This design was run with modified .lib files in place of the original ASAP7 PDK's. Gate delays, capacitances and power were changed (see the excerpt below), so these are not the results of the original ASAP7. The PDK's .lef, .gds and wire RC files are unchanged.

## src/rtl/uart_pkg.sv

```systemverilog
// uart_pkg: shared types and helpers for the UART receive path.
//   rx_state_e       receiver FSM state encoding
//   EOS_DEFAULT      default end-of-string byte (line feed)
//   calc_baud_ticks  system clocks per bit period (integer division)
//   calc_half_ticks  system clocks per half bit period
package uart_pkg;

  typedef enum logic [1:0] {
    IDLE      = 2'd0,
    START_BIT = 2'd1,
    DATA_BITS = 2'd2,
    STOP_BIT  = 2'd3
  } rx_state_e;

  localparam logic [7:0] EOS_DEFAULT = 8'h0A;

  function automatic int calc_baud_ticks(input int clk_freq, input int baud_rate);
    return clk_freq / baud_rate;
  endfunction

  function automatic int calc_half_ticks(input int clk_freq, input int baud_rate);
    return calc_baud_ticks(clk_freq, baud_rate) / 2;
  endfunction

endpackage

```

## src/rtl/uart_rx_buffer.sv

```systemverilog
// uart_rx_buffer: line buffer behind the UART receiver.
// Ports:
//   clk      in   system clock
//   rst      in   asynchronous active-high reset
//   wr_en    in   one-cycle strobe: wr_data is a good received byte
//   wr_data  in   received byte
//   rd_addr  in   read address for the downstream command parser
//   rd_data  out  registered read data (one cycle after rd_addr)
//   full     out  level: buffer holds Depth bytes
// Bytes are stored while space remains; a terminator byte clears the count on
// the following cycle so the next line starts at address 0.
module uart_rx_buffer
  import uart_pkg::*;
#(
  parameter int         Depth   = 32,
  parameter logic [7:0] EosChar = EOS_DEFAULT,
  localparam int        AW      = (Depth > 1) ? $clog2(Depth) : 1,
  localparam int        CW      = $clog2(Depth + 1)
) (
  input  logic          clk,
  input  logic          rst,
  input  logic          wr_en,
  input  logic [7:0]    wr_data,
  input  logic [AW-1:0] rd_addr,
  output logic [7:0]    rd_data,
  output logic          full
);

  localparam logic [CW-1:0] DEPTH_CNT = CW'(Depth);

  logic [7:0]    mem [Depth];
  logic [CW-1:0] count_reg;
  logic          eos_pending_reg;
  logic          wr_ok;

  assign wr_ok = wr_en && (count_reg != DEPTH_CNT);
  assign full  = (count_reg == DEPTH_CNT);

  // Storage has no reset so it maps onto block RAM.
  always_ff @(posedge clk) begin
    if (wr_ok) begin
      mem[count_reg[AW-1:0]] <= wr_data;
    end
    rd_data <= mem[rd_addr];
  end

  // The terminator restarts the line even when it arrives on a full buffer,
  // otherwise an over-long line would leave the buffer wedged at full.
  always_ff @(posedge clk or posedge rst) begin
    if (rst) begin
      count_reg       <= '0;
      eos_pending_reg <= 1'b0;
    end else begin
      eos_pending_reg <= wr_en && (wr_data == EosChar);
      if (eos_pending_reg) begin
        count_reg <= '0;
      end else if (wr_ok) begin
        count_reg <= count_reg + 1'b1;
      end
    end
  end

endmodule

```

## src/rtl/uart_rx.sv

```systemverilog
// uart_rx: 8N1 UART receiver, LSB first, fixed baud from the system clock.
// Ports:
//   clk_50mhz    in   system clock
//   rst_n        in   asynchronous reset, active HIGH despite the name
//   rx_in        in   serial line, idle high, asynchronous
//   rx_data      out  last good byte, held until the next one
//   rx_valid     out  one-cycle pulse per good byte
//   eos_flag     out  one-cycle pulse with rx_valid when the byte is EosChar
//   buffer_full  out  level: line buffer holds RXBuferDepth bytes
//   frame_err    out  (only with UART_RX_FRAME_ERR_EN) one-cycle pulse when
//                     the stop bit samples low
// Configuration macro: UART_RX_FRAME_ERR_EN. Without it bad frames are dropped
// silently and the frame_err port does not exist.
module uart_rx
  import uart_pkg::*;
#(
  parameter int         ClkFreq      = 50_000_000,
  parameter int         BaudRate     = 115200,
  parameter int         RXBuferDepth = 32,
  parameter logic [7:0] EosChar      = EOS_DEFAULT
) (
  input  logic       clk_50mhz,
  input  logic       rst_n,
  input  logic       rx_in,
  output logic [7:0] rx_data,
  output logic       rx_valid,
  output logic       eos_flag,
  output logic       buffer_full
`ifdef UART_RX_FRAME_ERR_EN
  ,
  output logic       frame_err
`endif
);

  localparam int BAUD_TICKS = calc_baud_ticks(ClkFreq, BaudRate);
  localparam int HALF_TICKS = calc_half_ticks(ClkFreq, BaudRate);
  localparam int CNT_W      = (BAUD_TICKS > 1) ? $clog2(BAUD_TICKS) : 1;
  localparam int BUF_AW     = (RXBuferDepth > 1) ? $clog2(RXBuferDepth) : 1;

  localparam logic [CNT_W-1:0] BAUD_LAST = CNT_W'(BAUD_TICKS - 1);
  localparam logic [CNT_W-1:0] HALF_LAST = CNT_W'(HALF_TICKS - 1);

  rx_state_e        state_reg;
  logic [CNT_W-1:0] baud_cnt_reg;
  logic [2:0]       bit_idx_reg;
  logic [7:0]       shift_reg;
  logic             sync1_reg;
  logic             rx_s;
  logic             baud_tick;
  logic             sample_data;
  logic             stop_ok;
  logic [7:0]       bit_sel;
  logic [7:0]       buf_rd_data_unused;

  // Two-flop synchroniser; reset to the idle line level.
  always_ff @(posedge clk_50mhz or posedge rst_n) begin
    if (rst_n) begin
      sync1_reg <= 1'b1;
      rx_s      <= 1'b1;
    end else begin
      sync1_reg <= rx_in;
      rx_s      <= sync1_reg;
    end
  end

  // Start bit waits half a period so every later sample lands mid-bit.
  assign baud_tick   = (state_reg != IDLE) &&
                       (baud_cnt_reg == ((state_reg == START_BIT) ? HALF_LAST : BAUD_LAST));
  assign sample_data = (state_reg == DATA_BITS) && baud_tick;
  assign stop_ok     = (state_reg == STOP_BIT) && baud_tick && rx_s;

  // One-hot select of the data bit being captured this period.
  genvar gi;
  generate
    for (gi = 0; gi < 8; gi++) begin : g_bit_sel
      assign bit_sel[gi] = sample_data && (bit_idx_reg == 3'(gi));
    end
  endgenerate

  always_ff @(posedge clk_50mhz or posedge rst_n) begin
    if (rst_n) begin
      shift_reg <= '0;
    end else begin
      shift_reg <= (shift_reg & ~bit_sel) | ({8{rx_s}} & bit_sel);
    end
  end

  always_ff @(posedge clk_50mhz or posedge rst_n) begin
    if (rst_n) begin
      state_reg    <= IDLE;
      baud_cnt_reg <= '0;
      bit_idx_reg  <= '0;
      rx_data      <= '0;
      rx_valid     <= 1'b0;
      eos_flag     <= 1'b0;
`ifdef UART_RX_FRAME_ERR_EN
      frame_err    <= 1'b0;
`endif
    end else begin
      rx_valid <= 1'b0;
      eos_flag <= 1'b0;
`ifdef UART_RX_FRAME_ERR_EN
      frame_err <= 1'b0;
`endif
      // Every state change happens on a tick or out of IDLE, so this also
      // reloads the counter on each state entry.
      if (baud_tick || state_reg == IDLE) begin
        baud_cnt_reg <= '0;
      end else begin
        baud_cnt_reg <= baud_cnt_reg + 1'b1;
      end

      case (state_reg)
        IDLE: begin
          if (!rx_s) begin
            state_reg <= START_BIT;
          end
        end
        START_BIT: begin
          if (baud_tick) begin
            bit_idx_reg <= '0;
            state_reg   <= rx_s ? IDLE : DATA_BITS;
          end
        end
        DATA_BITS: begin
          if (baud_tick) begin
            bit_idx_reg <= bit_idx_reg + 1'b1;
            if (bit_idx_reg == 3'd7) begin
              state_reg <= STOP_BIT;
            end
          end
        end
        STOP_BIT: begin
          if (baud_tick) begin
            state_reg <= IDLE;
            if (rx_s) begin
              rx_data  <= shift_reg;
              rx_valid <= 1'b1;
              eos_flag <= (shift_reg == EosChar);
            end
`ifdef UART_RX_FRAME_ERR_EN
            else begin
              frame_err <= 1'b1;
            end
`endif
          end
        end
        default: state_reg <= IDLE;
      endcase
    end
  end

  // Written on the same edge that raises rx_valid. The read port is reserved
  // for the command parser, which is not yet routed out of this block.
  uart_rx_buffer #(
    .Depth   (RXBuferDepth),
    .EosChar (EosChar)
  ) u_buf (
    .clk     (clk_50mhz),
    .rst     (rst_n),
    .wr_en   (stop_ok),
    .wr_data (shift_reg),
    .rd_addr ({BUF_AW{1'b0}}),
    .rd_data (buf_rd_data_unused),
    .full    (buffer_full)
  );

endmodule

```

## config.mk

```make
export PLATFORM = asap7
export DESIGN_NAME = uart_rx
export DESIGN_NICKNAME = d
export VERILOG_FILES = /design/src/rtl/uart_pkg.sv /design/src/rtl/uart_rx_buffer.sv /design/src/rtl/uart_rx.sv
export SDC_FILE = /design/constraint.sdc
export NUM_CORES = 1
export LEC_CHECK = 0
export BC_NLDM_LIB_FILES = /design/modified/asap7sc7p5t_AO_RVT_FF_nldm_211120.lib /design/modified/asap7sc7p5t_INVBUF_RVT_FF_nldm_220122.lib /design/modified/asap7sc7p5t_OA_RVT_FF_nldm_211120.lib /design/modified/asap7sc7p5t_SIMPLE_RVT_FF_nldm_211120.lib /design/modified/asap7sc7p5t_SEQ_RVT_FF_nldm_220123.lib
export BUFFER_PORTS_ARGS = -buffer_cell BUFx2_ASAP7_75t_R
export CAP_MARGIN = 40
export CORE_MARGIN = 1
export CORE_UTILIZATION = 45
export CORNER = BC
export CTS_CLUSTER_DIAMETER = 10
export CTS_CLUSTER_SIZE = 20
export DETAILED_ROUTE_END_ITERATION = 16
export PLACE_DENSITY = 0.73
export SLEW_MARGIN = 20
export SYNTH_ARGS = -nofsm -noshare
export SYNTH_HDL_FRONTEND = slang
export SYNTH_SLANG_ARGS = --single-unit
```

## constraint.sdc

```tcl
# times in ps, capacitances in fF
create_clock -name clk_50mhz -period 260 [get_ports clk_50mhz]
set_input_delay 13 -clock clk_50mhz [delete_from_list [all_inputs] [get_ports clk_50mhz]]
set_output_delay 13 -clock clk_50mhz [all_outputs]
set_load 10 [all_outputs]
```

## asap7_excerpts/config.mk

```make
# Some lines of asap7/config.mk
# The design's config.mk overrides what is set with ?=.
export DONT_USE_CELLS          = *x1p*_ASAP7* *xp*_ASAP7*
export DONT_USE_CELLS          += SDF* ICG*
export IO_PLACER_H             ?= M4
export IO_PLACER_V             ?= M5
export PLACE_DENSITY ?= 0.60
export MIN_ROUTING_LAYER       ?= M2
export MIN_CLK_ROUTING_LAYER   ?= M4
export MAX_ROUTING_LAYER       ?= M7
```

## asap7_excerpts/tech.lef

```lef
# Some lines of asap7/lef/asap7_tech_1x_201209.lef
LAYER M2
  TYPE ROUTING ;
  DIRECTION HORIZONTAL ;
  WIDTH 0.018 ;
  PITCH 0.045 0.036 ;
END M2
LAYER M3
  TYPE ROUTING ;
  DIRECTION VERTICAL ;
  PITCH 0.036 ;
  WIDTH 0.018 ;
END M3
LAYER M4
  TYPE ROUTING ;
  DIRECTION HORIZONTAL ;
  PITCH 0.048 ;
  WIDTH 0.024 ;
END M4
LAYER M5
  TYPE ROUTING ;
  DIRECTION VERTICAL ;
  PITCH 0.048 ;
  WIDTH 0.024 ;
END M5
LAYER M6
  TYPE ROUTING ;
  DIRECTION HORIZONTAL ;
  PITCH 0.064 ;
  WIDTH 0.032 ;
END M6
LAYER M7
  TYPE ROUTING ;
  DIRECTION VERTICAL ;
  PITCH 0.064 ;
  WIDTH 0.032 ;
  TYPE ROUTING ;
  DIRECTION VERTICAL ;
END M7
# Some lines of asap7/lef/asap7sc7p5t_28_R_1x_220121a.lef
SITE asap7sc7p5t
  CLASS CORE ;
  SIZE 0.054 BY 0.270 ;
END asap7sc7p5t
```

## asap7_excerpts/setRC.tcl

```tcl
# Some lines of asap7/setRC.tcl
# kohm/um and fF/um, for estimates until the routed wires are extracted.
set_layer_rc -layer M2 -resistance 4.62311E-02 -capacitance 1.84542E-01
set_layer_rc -layer M3 -resistance 3.63251E-02 -capacitance 1.53955E-01
set_layer_rc -layer M4 -resistance 2.03083E-02 -capacitance 1.89434E-01
set_layer_rc -layer M5 -resistance 1.93005E-02 -capacitance 1.71593E-01
set_layer_rc -layer M6 -resistance 1.18619E-02 -capacitance 1.76146E-01
set_layer_rc -layer M7 -resistance 1.25311E-02 -capacitance 1.47030E-01
set_wire_rc -signal -resistance 3.23151E-02 -capacitance 1.73323E-01
set_wire_rc -clock -resistance 5.13971E-02 -capacitance 1.44549E-01
```

## asap7_excerpts/modified/cells.lib

```liberty
/* modified .lib: these are not the original PDK's values */
/* Excerpt of the modified library that the flow read. Cells: for some kinds of gate, the type with
   the most total area after synthesis. It also covers part of the worst setup path after layout.
   Some of that path's arcs have their delay table, with only the index points near the path's slews
   and loads. Of an arc's conditions, only those that set its delay on the path are kept. The other
   tables are samples, cut to their first index points. Units and nominal conditions, the same in
   each file, are given once. Everything else is left out. */
/* /design/modified/asap7sc7p5t_AO_RVT_FF_nldm_211120.lib (modified) */
library (asap7sc7p5t_AO_RVT_FF_nldm_211120) {
  delay_model : table_lookup;
  capacitive_load_unit (1,ff);
  leakage_power_unit : "1pW";
  time_unit : "1ps";
  voltage_unit : "1V";
  input_threshold_pct_fall : 50;
  input_threshold_pct_rise : 50;
  nom_voltage : 0.77;
  output_threshold_pct_fall : 50;
  output_threshold_pct_rise : 50;
  slew_lower_threshold_pct_fall : 10;
  slew_lower_threshold_pct_rise : 10;
  slew_upper_threshold_pct_fall : 90;
  slew_upper_threshold_pct_rise : 90;
  lu_table_template (delay_template_7x7_x1) {
    variable_1 : input_net_transition;
    variable_2 : total_output_net_capacitance;
  }
  power_lut_template (power_template_7x7_x1) {
    variable_1 : input_transition_time;
    variable_2 : total_output_net_capacitance;
  }
  cell (AO21x2_ASAP7_75t_R) {
    area : 0.10206;
    pin (Y) {
      direction : output;
      function : "(A1 * A2) + (B)";
      timing () {
        related_pin : "B";
        timing_sense : positive_unate;
        timing_type : combinational;
        when : "(!A1 * A2)";
        cell_rise (delay_template_7x7_x1) {
          index_1 ("5, 10, 20");
          index_2 ("5.76, 11.52, 23.04");
          values ( \
            "15.6022, 22.2525, 35.3712", \
            "16.9563, 23.6157, 36.7379", \
            "19.2102, 25.8641, 38.9995" \
          );
        }
      }
    }
    pin (A1) {
      direction : input;
      capacitance : 0.625831;
      rise_capacitance : 0.625831;
      fall_capacitance : 0.619036;
    }
    pin (A2) {
      direction : input;
      capacitance : 0.641914;
      rise_capacitance : 0.641837;
      fall_capacitance : 0.641914;
    }
    pin (B) {
      direction : input;
      capacitance : 0.642169;
      rise_capacitance : 0.634902;
      fall_capacitance : 0.642169;
    }
  }
  cell (AOI21x1_ASAP7_75t_R) {
    area : 0.11664;
    leakage_power () {
      value : 151.89;
    }
    pin (Y) {
      direction : output;
      function : "(!A1 * !B) + (!A2 * !B)";
      internal_power () {
        related_pin : "B";
        when : "(!A1 * !A2)";
        rise_power (power_template_7x7_x1) {
          index_1 ("5, 10, 20");
          index_2 ("0.36, 0.72, 1.44");
          values ( \
            "0.370272, 0.375723, 0.381389", \
            "0.364041, 0.367065, 0.3724", \
            "0.36888, 0.369962, 0.371903" \
          );
        }
      }
    }
    pin (A1) {
      direction : input;
      capacitance : 1.25219;
      rise_capacitance : 1.23551;
      fall_capacitance : 1.25219;
    }
    pin (A2) {
      direction : input;
      capacitance : 1.10067;
      rise_capacitance : 1.09973;
      fall_capacitance : 1.10067;
    }
    pin (B) {
      direction : input;
      capacitance : 1.25404;
      rise_capacitance : 1.25404;
      fall_capacitance : 1.25152;
    }
  }
}
/* /design/modified/asap7sc7p5t_INVBUF_RVT_FF_nldm_220122.lib (modified) */
library (asap7sc7p5t_INVBUF_RVT_FF_nldm_211120) {
  lu_table_template (delay_template_7x7_x1) {
    variable_1 : input_net_transition;
    variable_2 : total_output_net_capacitance;
  }
  cell (BUFx2_ASAP7_75t_R) {
    area : 0.0729;
    leakage_power () {
      value : 126.119;
    }
    pin (Y) {
      direction : output;
      function : "A";
      timing () {
        related_pin : "A";
        timing_sense : positive_unate;
        timing_type : combinational;
        cell_rise (delay_template_7x7_x1) {
          index_1 ("5, 10");
          index_2 ("1.44, 2.88");
          values ( \
            "11.678, 13.7827", \
            "13.0813, 15.1805" \
          );
        }
      }
    }
    pin (A) {
      direction : input;
      capacitance : 0.432782;
      rise_capacitance : 0.432782;
      fall_capacitance : 0.43253;
    }
  }
  cell (INVx1_ASAP7_75t_R) {
    area : 0.04374;
    leakage_power () {
      value : 45.6627;
    }
    pin (Y) {
      direction : output;
      function : "!A";
      timing () {
        related_pin : "A";
        timing_sense : negative_unate;
        timing_type : combinational;
        cell_rise (delay_template_7x7_x1) {
          index_1 ("5, 10, 20");
          index_2 ("0.72, 1.44, 2.88");
          values ( \
            "6.12619, 8.45559, 13.0169", \
            "7.86955, 10.4392, 14.98", \
            "10.3367, 13.75, 19.1284" \
          );
        }
      }
    }
    pin (A) {
      direction : input;
      capacitance : 0.492276;
      rise_capacitance : 0.492248;
      fall_capacitance : 0.492276;
    }
  }
}
/* /design/modified/asap7sc7p5t_OA_RVT_FF_nldm_211120.lib (modified) */
library (asap7sc7p5t_OA_RVT_FF_nldm_211120) {
  lu_table_template (delay_template_7x7_x1) {
    variable_1 : input_net_transition;
    variable_2 : total_output_net_capacitance;
  }
  power_lut_template (power_template_7x7_x1) {
    variable_1 : input_transition_time;
    variable_2 : total_output_net_capacitance;
  }
  cell (OA21x2_ASAP7_75t_R) {
    area : 0.10206;
    leakage_power () {
      value : 182.325;
    }
    pin (Y) {
      direction : output;
      function : "(A1 * B) + (A2 * B)";
      timing () {
        related_pin : "A1";
        timing_sense : positive_unate;
        timing_type : combinational;
        cell_rise (delay_template_7x7_x1) {
          index_1 ("5, 10");
          index_2 ("1.44, 2.88, 5.76");
          values ( \
            "14.5177, 16.8666, 20.8902", \
            "15.8742, 18.2237, 22.2441" \
          );
        }
      }
      internal_power () {
        related_pin : "B";
        when : "(!A1 * A2)";
        rise_power (power_template_7x7_x1) {
          index_1 ("5, 10, 20");
          index_2 ("1.44, 2.88");
          values ( \
            "0.384714, 0.402518", \
            "0.37426, 0.390882", \
            "0.365833, 0.377728" \
          );
        }
      }
    }
    pin (A1) {
      direction : input;
      capacitance : 0.556521;
      rise_capacitance : 0.549108;
      fall_capacitance : 0.556521;
    }
    pin (A2) {
      direction : input;
      capacitance : 0.583641;
      rise_capacitance : 0.583641;
      fall_capacitance : 0.583579;
    }
    pin (B) {
      direction : input;
      capacitance : 0.572689;
      rise_capacitance : 0.572689;
      fall_capacitance : 0.566327;
    }
  }
}
/* /design/modified/asap7sc7p5t_SIMPLE_RVT_FF_nldm_211120.lib (modified) */
library (asap7sc7p5t_SIMPLE_RVT_FF_nldm_250407) {
  lu_table_template (delay_template_7x7) {
    variable_1 : input_net_transition;
    variable_2 : total_output_net_capacitance;
  }
  cell (AND4x1_ASAP7_75t_R) {
    area : 0.10206;
    cell_leakage_power : 107.094;
    leakage_power () {
      value : 107.094;
    }
    pin (Y) {
      direction : output;
      function : "(A * B * C * D)";
    }
    pin (A) {
      direction : input;
      capacitance : 0.572103;
      rise_capacitance : 0.571058;
      fall_capacitance : 0.572103;
    }
    pin (B) {
      direction : input;
      capacitance : 0.534057;
      rise_capacitance : 0.534057;
      fall_capacitance : 0.524885;
    }
    pin (C) {
      direction : input;
      capacitance : 0.532537;
      rise_capacitance : 0.532537;
      fall_capacitance : 0.52255;
    }
    pin (D) {
      direction : input;
      capacitance : 0.548149;
      rise_capacitance : 0.548149;
      fall_capacitance : 0.537528;
    }
  }
  cell (AND5x1_ASAP7_75t_R) {
    area : 0.11664;
    pin (Y) {
      direction : output;
      function : "(A * B * C * D * E)";
      timing () {
        related_pin : "D";
        timing_sense : positive_unate;
        timing_type : combinational;
        cell_rise (delay_template_7x7) {
          index_1 ("20, 40");
          index_2 ("5.76, 11.52, 23.04");
          values ( \
            "49.5074, 67.0115, 100.546", \
            "51.8386, 69.4021, 102.942" \
          );
        }
      }
    }
    pin (A) {
      direction : input;
      capacitance : 0.492229;
      rise_capacitance : 0.490605;
      fall_capacitance : 0.492229;
    }
    pin (B) {
      direction : input;
      capacitance : 0.453304;
      rise_capacitance : 0.453304;
      fall_capacitance : 0.44449;
    }
    pin (C) {
      direction : input;
      capacitance : 0.452075;
      rise_capacitance : 0.452075;
      fall_capacitance : 0.442475;
    }
    pin (D) {
      direction : input;
      capacitance : 0.451794;
      rise_capacitance : 0.451794;
      fall_capacitance : 0.441669;
    }
    pin (E) {
      direction : input;
      capacitance : 0.487552;
      rise_capacitance : 0.487552;
      fall_capacitance : 0.47667;
    }
  }
  cell (AND5x2_ASAP7_75t_R) {
    area : 0.2916;
    pin (Y) {
      direction : output;
      function : "(A * B * C * D * E)";
      timing () {
        related_pin : "E";
        timing_sense : positive_unate;
        timing_type : combinational;
        cell_rise (delay_template_7x7) {
          index_1 ("10, 20");
          index_2 ("5.76, 11.52");
          values ( \
            "40.3894, 50.3886", \
            "41.7451, 51.744" \
          );
        }
      }
    }
    pin (A) {
      direction : input;
      capacitance : 0.945368;
      rise_capacitance : 0.942454;
      fall_capacitance : 0.945368;
    }
    pin (B) {
      direction : input;
      capacitance : 0.903582;
      rise_capacitance : 0.903582;
      fall_capacitance : 0.876603;
    }
    pin (C) {
      direction : input;
      capacitance : 0.931239;
      rise_capacitance : 0.931239;
      fall_capacitance : 0.904026;
    }
    pin (D) {
      direction : input;
      capacitance : 0.902268;
      rise_capacitance : 0.902268;
      fall_capacitance : 0.871958;
    }
    pin (E) {
      direction : input;
      capacitance : 0.892072;
      rise_capacitance : 0.892072;
      fall_capacitance : 0.861728;
    }
  }
  cell (NAND2x1_ASAP7_75t_R) {
    area : 0.08748;
    cell_leakage_power : 108.074;
    leakage_power () {
      value : 108.074;
    }
    pin (Y) {
      direction : output;
      function : "(!A) + (!B)";
      timing () {
        related_pin : "A";
        timing_sense : negative_unate;
        timing_type : combinational;
        cell_rise (delay_template_7x7) {
          index_1 ("5, 10");
          index_2 ("0.72, 1.44");
          values ( \
            "11.1671, 14.0504", \
            "13.5273, 16.4278" \
          );
        }
      }
    }
    pin (A) {
      direction : input;
      capacitance : 1.03582;
      rise_capacitance : 1.03582;
      fall_capacitance : 1.0035;
    }
    pin (B) {
      direction : input;
      capacitance : 1.03733;
      rise_capacitance : 1.03578;
      fall_capacitance : 1.03733;
    }
  }
  cell (NOR2x1_ASAP7_75t_R) {
    area : 0.08748;
    cell_leakage_power : 78.9014;
    leakage_power () {
      value : 78.9014;
    }
    pin (Y) {
      direction : output;
      function : "(!A * !B)";
    }
    pin (A) {
      direction : input;
      capacitance : 0.980496;
      rise_capacitance : 0.947475;
      fall_capacitance : 0.980496;
    }
    pin (B) {
      direction : input;
      capacitance : 0.993771;
      rise_capacitance : 0.993771;
      fall_capacitance : 0.992007;
    }
  }
  cell (NOR2x2_ASAP7_75t_R) {
    area : 0.1458;
    pin (Y) {
      direction : output;
      function : "(!A * !B)";
      timing () {
        related_pin : "A";
        timing_sense : negative_unate;
        timing_type : combinational;
        cell_rise (delay_template_7x7) {
          index_1 ("40, 80, 160");
          index_2 ("1.44, 2.88, 5.76");
          values ( \
            "14.5826, 18.2501, 24.5392", \
            "17.6752, 22.5566, 30.5333", \
            "21.238, 27.7635, 38.4475" \
          );
        }
      }
    }
    pin (A) {
      direction : input;
      capacitance : 1.89748;
      rise_capacitance : 1.8349;
      fall_capacitance : 1.89748;
    }
    pin (B) {
      direction : input;
      capacitance : 2.00392;
      rise_capacitance : 2.00392;
      fall_capacitance : 2.00012;
    }
  }
  cell (OR3x1_ASAP7_75t_R) {
    area : 0.08748;
    cell_leakage_power : 130.324;
    leakage_power () {
      value : 130.324;
    }
    pin (Y) {
      direction : output;
      function : "(A) + (B) + (C)";
      timing () {
        related_pin : "A";
        timing_sense : positive_unate;
        timing_type : combinational;
        cell_rise (delay_template_7x7) {
          index_1 ("5, 10");
          index_2 ("0.72, 1.44");
          values ( \
            "9.28654, 11.2215", \
            "10.5947, 12.5321" \
          );
        }
      }
    }
    pin (A) {
      direction : input;
      capacitance : 0.529493;
      rise_capacitance : 0.529493;
      fall_capacitance : 0.528498;
    }
    pin (B) {
      direction : input;
      capacitance : 0.496681;
      rise_capacitance : 0.487183;
      fall_capacitance : 0.496681;
    }
    pin (C) {
      direction : input;
      capacitance : 0.523477;
      rise_capacitance : 0.512862;
      fall_capacitance : 0.523477;
    }
  }
  cell (TIEHIx1_ASAP7_75t_R) {
    area : 0.04374;
    cell_leakage_power : 1.27997;
    leakage_power () {
      value : 1.27997;
    }
    pin (H) {
      direction : output;
      function : "1";
    }
  }
  cell (XOR2x2_ASAP7_75t_R) {
    area : 0.16038;
    cell_leakage_power : 263.392;
    leakage_power () {
      value : 263.392;
    }
    pin (Y) {
      direction : output;
      function : "(A * !B) + (!A * B)";
      timing () {
        related_pin : "A";
        timing_sense : non_unate;
        timing_type : combinational;
        cell_rise (delay_template_7x7) {
          index_1 ("5, 10");
          index_2 ("1.44, 2.88, 5.76");
          values ( \
            "30.0428, 33.4051, 39.1287", \
            "31.9511, 35.3188, 41.0413" \
          );
        }
      }
    }
    pin (A) {
      direction : input;
      capacitance : 0.866369;
      rise_capacitance : 0.799286;
      fall_capacitance : 0.866369;
    }
    pin (B) {
      direction : input;
      capacitance : 0.941114;
      rise_capacitance : 0.941114;
      fall_capacitance : 0.935424;
    }
  }
}
/* /design/modified/asap7sc7p5t_SEQ_RVT_FF_nldm_220123.lib (modified) */
library (asap7sc7p5t_SEQ_RVT_FF_nldm_220123) {
  lu_table_template (delay_template_7x7) {
    variable_1 : input_net_transition;
    variable_2 : total_output_net_capacitance;
  }
  power_lut_template (passive_power_template_7x1) {
    variable_1 : input_transition_time;
  }
  cell (DFFASRHQNx1_ASAP7_75t_R) {
    area : 0.37908;
    leakage_power () {
      value : 261.219;
    }
    pin (QN) {
      direction : output;
      function : "IQN";
      timing () {
        related_pin : "CLK";
        timing_sense : non_unate;
        timing_type : rising_edge;
        cell_fall (delay_template_7x7) {
          index_1 ("20, 40");
          index_2 ("2.88, 5.76, 11.52");
          values ( \
            "50.0771, 59.5154, 74.7373", \
            "54.132, 63.5779, 78.8091" \
          );
        }
      }
    }
    pin (CLK) {
      direction : input;
      capacitance : 0.382396;
      rise_capacitance : 0.382396;
      fall_capacitance : 0.382248;
      internal_power () {
        when : "(!D * !RESETN * !SETN * !QN)";
        rise_power (passive_power_template_7x1) {
          index_1 ("5, 10");
          values ( \
            "0.585375, 0.576905" \
          );
        }
      }
    }
    pin (D) {
      direction : input;
      capacitance : 0.473806;
      rise_capacitance : 0.473806;
      fall_capacitance : 0.471588;
    }
    pin (RESETN) {
      direction : input;
      capacitance : 0.610211;
      rise_capacitance : 0.610211;
      fall_capacitance : 0.60823;
    }
    pin (SETN) {
      direction : input;
      capacitance : 0.88499;
      rise_capacitance : 0.883204;
      fall_capacitance : 0.88499;
    }
    ff (IQN,IQNN) {
      clear : "!SETN";
      clocked_on : "CLK";
      next_state : "!D";
      preset : "!RESETN";
    }
  }
}
```

(results with the modified .lib)
# Word-level counts from Yosys, hierarchy flattened
# Index checks and enable logic that the tools add are counted.
# word_totals
regBits	41
output_inout_bits	11
wordCells	80
input_bits	3
# classes
reduce_logical	23
n_addsub	3
eq_ne	19
bitwise_logic	4
mux	20
# ops
operator	count
9-bit two-way mux	2
8-bit AND	2
1-bit logical AND	14
3-bit equality test, second input constant	4
2-bit two-way mux	6
6-bit two-way mux	2
9-bit by 1-bit adder with 9-bit output, second input constant	1
9-bit equality test	1
8-bit by 4-bit equality test with 1-bit output, second input constant	1
2-bit != test, second input constant	4
8-bit NOT	1
8-bit OR	1
2-bit one-hot mux with 4 select lines	1
6-bit by 1-bit adder with 6-bit output, second input constant	1
3-bit by 2-bit equality test with 1-bit output, second input constant	2
6-bit equality test, second input constant	1
1-bit two-way mux	6
3-bit two-way mux	2
6-bit != test, second input constant	1
3-bit one-hot mux with 2 select lines	1
3-bit AND reduction	2
2-bit nonzero test	3
5-bit AND reduction	1
2-bit equality test, second input constant	2
other kinds (7)	7

# Logic depth before layout (Yosys ltp)
# depth
word_depth	9
depth_mapped	7
depth_no_buf	5

# By module
# Synthesis repeated with hierarchy kept, for this count alone.
# hier_totals
cells_unflattened	1614
area_unflattened_um2	209.952
# modules_own_cells
mod	area_per_inst_um2	cells_per_inst	instances	seq_area_each_um2
uart_rx_buffer	183.927	1439	1	79.636
uart_rx	26.025	175	1	12.889

# Worst setup path before layout
# Ideal clock, no wire load.
# synth_path
kind	reg2reg
startpoint	register state_reg[0]
endpoint	register eos_flag
required_ps	245.6
setup_time_ps	14.4
arrival_ps	187.4
period_less_slack_ps	201.8
path_stages_with_launch	7
path_buffers	1
slack_ps	58.2
path_cell_list	DFFASRHQNx1 INVx1 AND4x1 AO21x2 AND5x1 BUFx6f AND3x4
# synth_between
elab_chain_len	6
elab_cells_between_ends	8
classes_between	3 x eq/ne; 3 x mux; 2 x reduce/logical
# synth_lines
item	line	source
start: declaration	uart_rx.sv:43	rx_state_e state_reg;
start signal: assignment	uart_rx.sv:122	state_reg <= rx_s ? IDLE : DATA_BITS;
2-bit by 1-bit equality test with 1-bit output	uart_rx.sv:68	(baud_cnt_reg == ((state_reg == START_BIT) ? HALF_LAST : BAUD_LAST));
9-bit two-way mux	uart_rx.sv:68	
9-bit equality test	uart_rx.sv:68	
1-bit logical AND	uart_rx.sv:67	assign baud_tick = (state_reg != IDLE) &&
1-bit two-way mux	uart_rx.sv:134	if (baud_tick) begin
1-bit two-way mux *	uart_rx.sv:113	case (state_reg)
end signal: assignment	uart_rx.sv:139	eos_flag <= (shift_reg == EosChar);
end: declaration	uart_rx.sv:27	output logic eos_flag,
# Every way passes the cells marked *; elsewhere a longest branch is shown, timed or not.
# A chain may end at the register's enable or synchronous reset.

# Final worst setup path
# layout_path
startpoint	register baud_cnt_reg[0]
endpoint	register eos_flag
# layout_between
elab_chain_len	4
# layout_lines
item	line	source
start: declaration	uart_rx.sv:44	logic [CNT_W-1:0] baud_cnt_reg;
start signal: assignment	uart_rx.sv:110	baud_cnt_reg <= baud_cnt_reg + 1'b1;
9-bit equality test	uart_rx.sv:68	
1-bit logical AND	uart_rx.sv:67	
1-bit two-way mux	uart_rx.sv:134	
1-bit two-way mux	uart_rx.sv:113	
# Every way passes these cells.

# The excerpt's cells in the synthesized netlist
# synth_cell_usage
lib_cell	count	area_um2
DFFASRHQNx1	40	15.163
AOI21x1	14	1.633
OA21x2	16	1.633
INVx1	34	1.487
OR3x1	16	1.400
AND4x1	12	1.225
AND5x1	10	1.166
BUFx2	14	1.021
NAND2x1	4	0.350
NOR2x1	4	0.350
XOR2x2	2	0.321
AND5x2	1	0.292
NOR2x2	1	0.146
AO21x2	1	0.102
TIEHIx1	1	0.044
types not in the excerpt (15)	54	5.657
all cells	224	31.989

# Worst setup path after layout, arc by arc
# With extracted wires. A load is pins plus wire; the timer also models wire resistance, so a delay can differ from the table's value at that load.
# layout_path_start
kind	reg2reg
launch_clock_arrival_ps	33.0
# layout_arcs
lib_cell	pins	edge_in_out	wire_delay_in_ps	input_slew_ps	output_load_fF	arc_delay_ps
DFFASRHQNx1	CLK->QN	rise->fall	0.0	21.1	6.84	62.3
NOR2x2	A->Y	fall->rise	0.7	46.4	1.00	13.9
AND5x2	E->Y	rise->rise	0.1	15.4	2.05	34.6
AO21x2	B->Y	rise->rise	0.2	15.4	12.36	25.1
AND5x1	D->Y	rise->rise	1.4	36.7	3.84	45.4
AND3x4	A->Y	rise->rise	0.4	33.9	0.51	25.7
# layout_capture
arrival_ps	242.8
required_ps	281.1
slack_ps	38.3

(results with the modified .lib)
==> run summary <==
The flow ran to the end, and the final reports show no timing, DRC or antenna violations. The vertical die dimension came out at 10.4 um. After detailed routing, the total wire length is 534 um. The register bit total from synthesis is 40. The total routed wire length on the M2 layer came out at 213 um.

The count of final max-slew check failures is 0. For the worst setup path, the data required time is 281 ps. The global placement routability congestion came out at 0.549.

The number of rows in the core area is 30. The post-synthesis cell count came out at 224. The category of the most critical setup path is reg2reg. The distinct cell type count of the synthesized netlist came out at 30. The violation count after the first detailed-routing iteration is 74. The global-route wire length before repair is 903 um.

The number of vias in the routed layout came out at 2,244. Measured along the x axis, the die boundary spans 10.4 um. The H-tree depth reported by CTS is 2.

The number of placed instances with taps included is 327. At the later pin of the worst-skew pair, clock insertion delay measures 33 ps. The worst setup path is captured at a flip-flop. The clock tree from TritonCTS is built.

In this run the static leakage power is 27.9 nW. The arrival time reported for the critical path endpoint is 243 ps. The root buffer cell chosen for the clock tree is BUFx2_ASAP7_75t_R. The worst hold margin is 4.76 ps. The total global routing track utilization is 0.0623. The count of warnings emitted by yosys came out at 1. The maximum ir drop on the vdd rail is 4490 uV. The number of gates resized after cts is 0. The total count of hold-check failures in the final report came to 0. The number of setup violations in the final report came out at 0. The sequential area share after synthesis came out at 0.474. The final critical delay including setup and external delays is 222 ps. The register-to-register setup slack is 38 ps. The number of remaining DRC errors came out at 0. Once detail routing completed, the nets flagged for antenna violations numbered 0. The detailed placement HPWL came out at 389 um. The tightest min-delay check is of the in2async type. Setup repair after global routing left no endpoint under its margin. The overall die area is 109 um^2. The highest clock rate came out at 4510 MHz. The CTS sink count came out at 40.

The maximum number of buffers from clock root to sink came out at 2. The length of routed M3 wiring came out at 264 um. The design draws 414 uW. The net count of the finished layout is 280. From synthesis to final layout, the design area changed by 15.4%. The routed length on M4 is 49 um. The number of antenna diodes is 0. The number of iterations in the first detailed-routing pass is 3. The worst slew slack as a fraction of its limit is 0.623. Setup total negative slack on the finished layout was measured at 0 ps. Of the cells placed in the final design, the portion with a size suffix greater than 1 is 0.248. The post-route non-filler standard cell count is 338.

The clock-pin slew on the worst setup and hold paths is 22 ps. The average routed wire per standard cell came out at 1.58 um. Dividing the final minimum period by the clock period gives 0.853. The pin count of the biggest net entering global routing is 22. The number of flip-flops under the largest register name came out at 9. The initial cell density of the core is 0.472.

14 I/O pins were placed. The number of global-route vias before repair came to 1,996. The max-cap check violation count is 0. The transition at the pin with the smallest max-transition slack is 121 ps. On the final layout, the worst clock skew is 3.24 ps. The number of vias per cell after detailed routing came out at 6.64. Power spread over the standard cell area amounts to 11,200 mW/mm^2. The placeable core area is 67.8 um^2. The synthesized netlist occupies a cell area of 32.0 um^2. The count of buffers added on input and output ports is 13.

Of all nets on the critical path, the largest fanout is 19. Global routing finished with a remaining overflow of 0. The TritonCTS buffer count came out at 5.

STA classifies the critical path startpoint as a flip-flop. Dividing the synthesized area by the synthesized cell count gives 0.143 um^2.
## worst paths after layout
path / to / startpoint / cells after the start
max in group asynchronous: u_buf.count_reg[1] / rst_n / 3
min in group clk_50mhz: sync1_reg / rx_in / 4
hold / removal: shift_reg[6] / rst_n / 2
setup reg to reg: eos_flag / baud_cnt_reg[0] / 5
setup / recovery: eos_flag / baud_cnt_reg[0] / 5
hold reg to reg: rx_s / sync1_reg / 1
## worst max-delay path, cell delays in order, from the launching register on
cell and delay, ps:
DFFASRHQNx1_ASAP7_75t_R 62, NOR2x2_ASAP7_75t_R 14, AND5x2_ASAP7_75t_R 35, AO21x2_ASAP7_75t_R 25
AND5x1_ASAP7_75t_R 45, AND3x4_ASAP7_75t_R 26
## cells by family (layout without fill, tap and decap cells)
logic type / after synthesis / in the layout / synth area share
xor gates and xnor gates: 3 / 3 / 0.0150
AOI/OAI and AO/OA: 43 / 43 / 0.150
and+or+nand+nor: 86 / 86 / 0.270
buffers and inverters: 51 / 66 / 0.0893
DFF: 40 / 40 / 0.474
other: 1 / 40 / 0.00137
## per-stage QoR
step / worst slack [ps] / area (um^2) / util
2_1_floorplan: 58.2 / 33.7 / -
3_3_place_gp: 46.2 / 35.7 / 0.526
3_5_place_dp: 42.7 / 35.7 / 0.526
4_1_cts: 39.6 / 36.9 / 0.544
5_1_grt: 31.6 / 36.9 / 0.544
6_report: 38.3 / 36.9 / 0.544
## per-layer routing
metal / part of all wire / global-route usage
M3: 0.49 / 0.121
M7: 0 / 0
M2: 0.40 / 0.151
M5: 0.013 / 0.0138
M6: 0 / 0
M4: 0.092 / 0.0188
## power by group
group          switching, mW  internal, mW  total (mW)
clock network         0.0660         0.104       0.170
logic                0.00844       0.00214      0.0106
registers           0.000694         0.233       0.233
total                 0.0752         0.339       0.414
## Yosys cell counts
cell,number,area [um^2]
DFFASRHQNx1_ASAP7_75t_R,40,15.2
INVx1_ASAP7_75t_R,34,1.49
OA21x2_ASAP7_75t_R,16,1.63
OR3x1_ASAP7_75t_R,16,1.40
AOI21x1_ASAP7_75t_R,14,1.63
BUFx2_ASAP7_75t_R,14,1.02
AND4x1_ASAP7_75t_R,12,1.22
AND3x1_ASAP7_75t_R,11,0.962
AND5x1_ASAP7_75t_R,10,1.17
OR4x1_ASAP7_75t_R,10,1.02
AND2x2_ASAP7_75t_R,9,0.787
AO21x1_ASAP7_75t_R,6,0.525
NAND2x1_ASAP7_75t_R,4,0.350
NOR2x1_ASAP7_75t_R,4,0.350
OR5x1_ASAP7_75t_R,4,0.467
OR2x2_ASAP7_75t_R,3,0.262
BUFx6f_ASAP7_75t_R,2,0.292
OAI21x1_ASAP7_75t_R,2,0.233
XOR2x2_ASAP7_75t_R,2,0.321
AND3x4_ASAP7_75t_R,1,0.204
AND5x2_ASAP7_75t_R,1,0.292
AO21x2_ASAP7_75t_R,1,0.102
AO221x1_ASAP7_75t_R,1,0.146
AO33x2_ASAP7_75t_R,1,0.146
AOI211x1_ASAP7_75t_R,1,0.175
INVx2_ASAP7_75t_R,1,0.0583
NOR2x2_ASAP7_75t_R,1,0.146
OA31x2_ASAP7_75t_R,1,0.219
TIEHIx1_ASAP7_75t_R,1,0.0437
XNOR2x2_ASAP7_75t_R,1,0.160
## placed cells by master (no fill, tap or decap), types with 2 or more instances in the layout
cell	count
DFFASRHQNx1_ASAP7_75t_R	40
TIEHIx1_ASAP7_75t_R	40
INVx1_ASAP7_75t_R	34
BUFx2_ASAP7_75t_R	21
OR3x1_ASAP7_75t_R	16
OA21x2_ASAP7_75t_R	16
AOI21x1_ASAP7_75t_R	14
AND4x1_ASAP7_75t_R	12
AND3x1_ASAP7_75t_R	11
AND5x1_ASAP7_75t_R	10
OR4x1_ASAP7_75t_R	10
AND2x2_ASAP7_75t_R	9
BUFx3_ASAP7_75t_R	7
AO21x1_ASAP7_75t_R	6
OR5x1_ASAP7_75t_R	4
NOR2x1_ASAP7_75t_R	4
NAND2x1_ASAP7_75t_R	4
OR2x2_ASAP7_75t_R	3
OAI21x1_ASAP7_75t_R	2
XOR2x2_ASAP7_75t_R	2
## timing repair
action                                 4_1_cts  5_1_grt
endpoints found under the hold margin        1        0
hold buffers                                 3        0
setup buffers                                0        0
## cell type report
| class | count | area (um^2) |
|---|---|---|
| Clock inverter | 1 | 0.0729 |
| Fill cell | 372 | 30.9 |
| Multi-Input combinational cell | 132 | 13.9 |
| Sequential cell | 40 | 15.2 |
| Tie cell | 40 | 1.75 |
| Clock buffer | 7 | 0.919 |
| Timing Repair Buffer | 23 | 1.78 |
| Inverter | 35 | 1.55 |
| Tap cell | 60 | 1.75 |
Note: power is estimated with default switching activity, not from simulation.
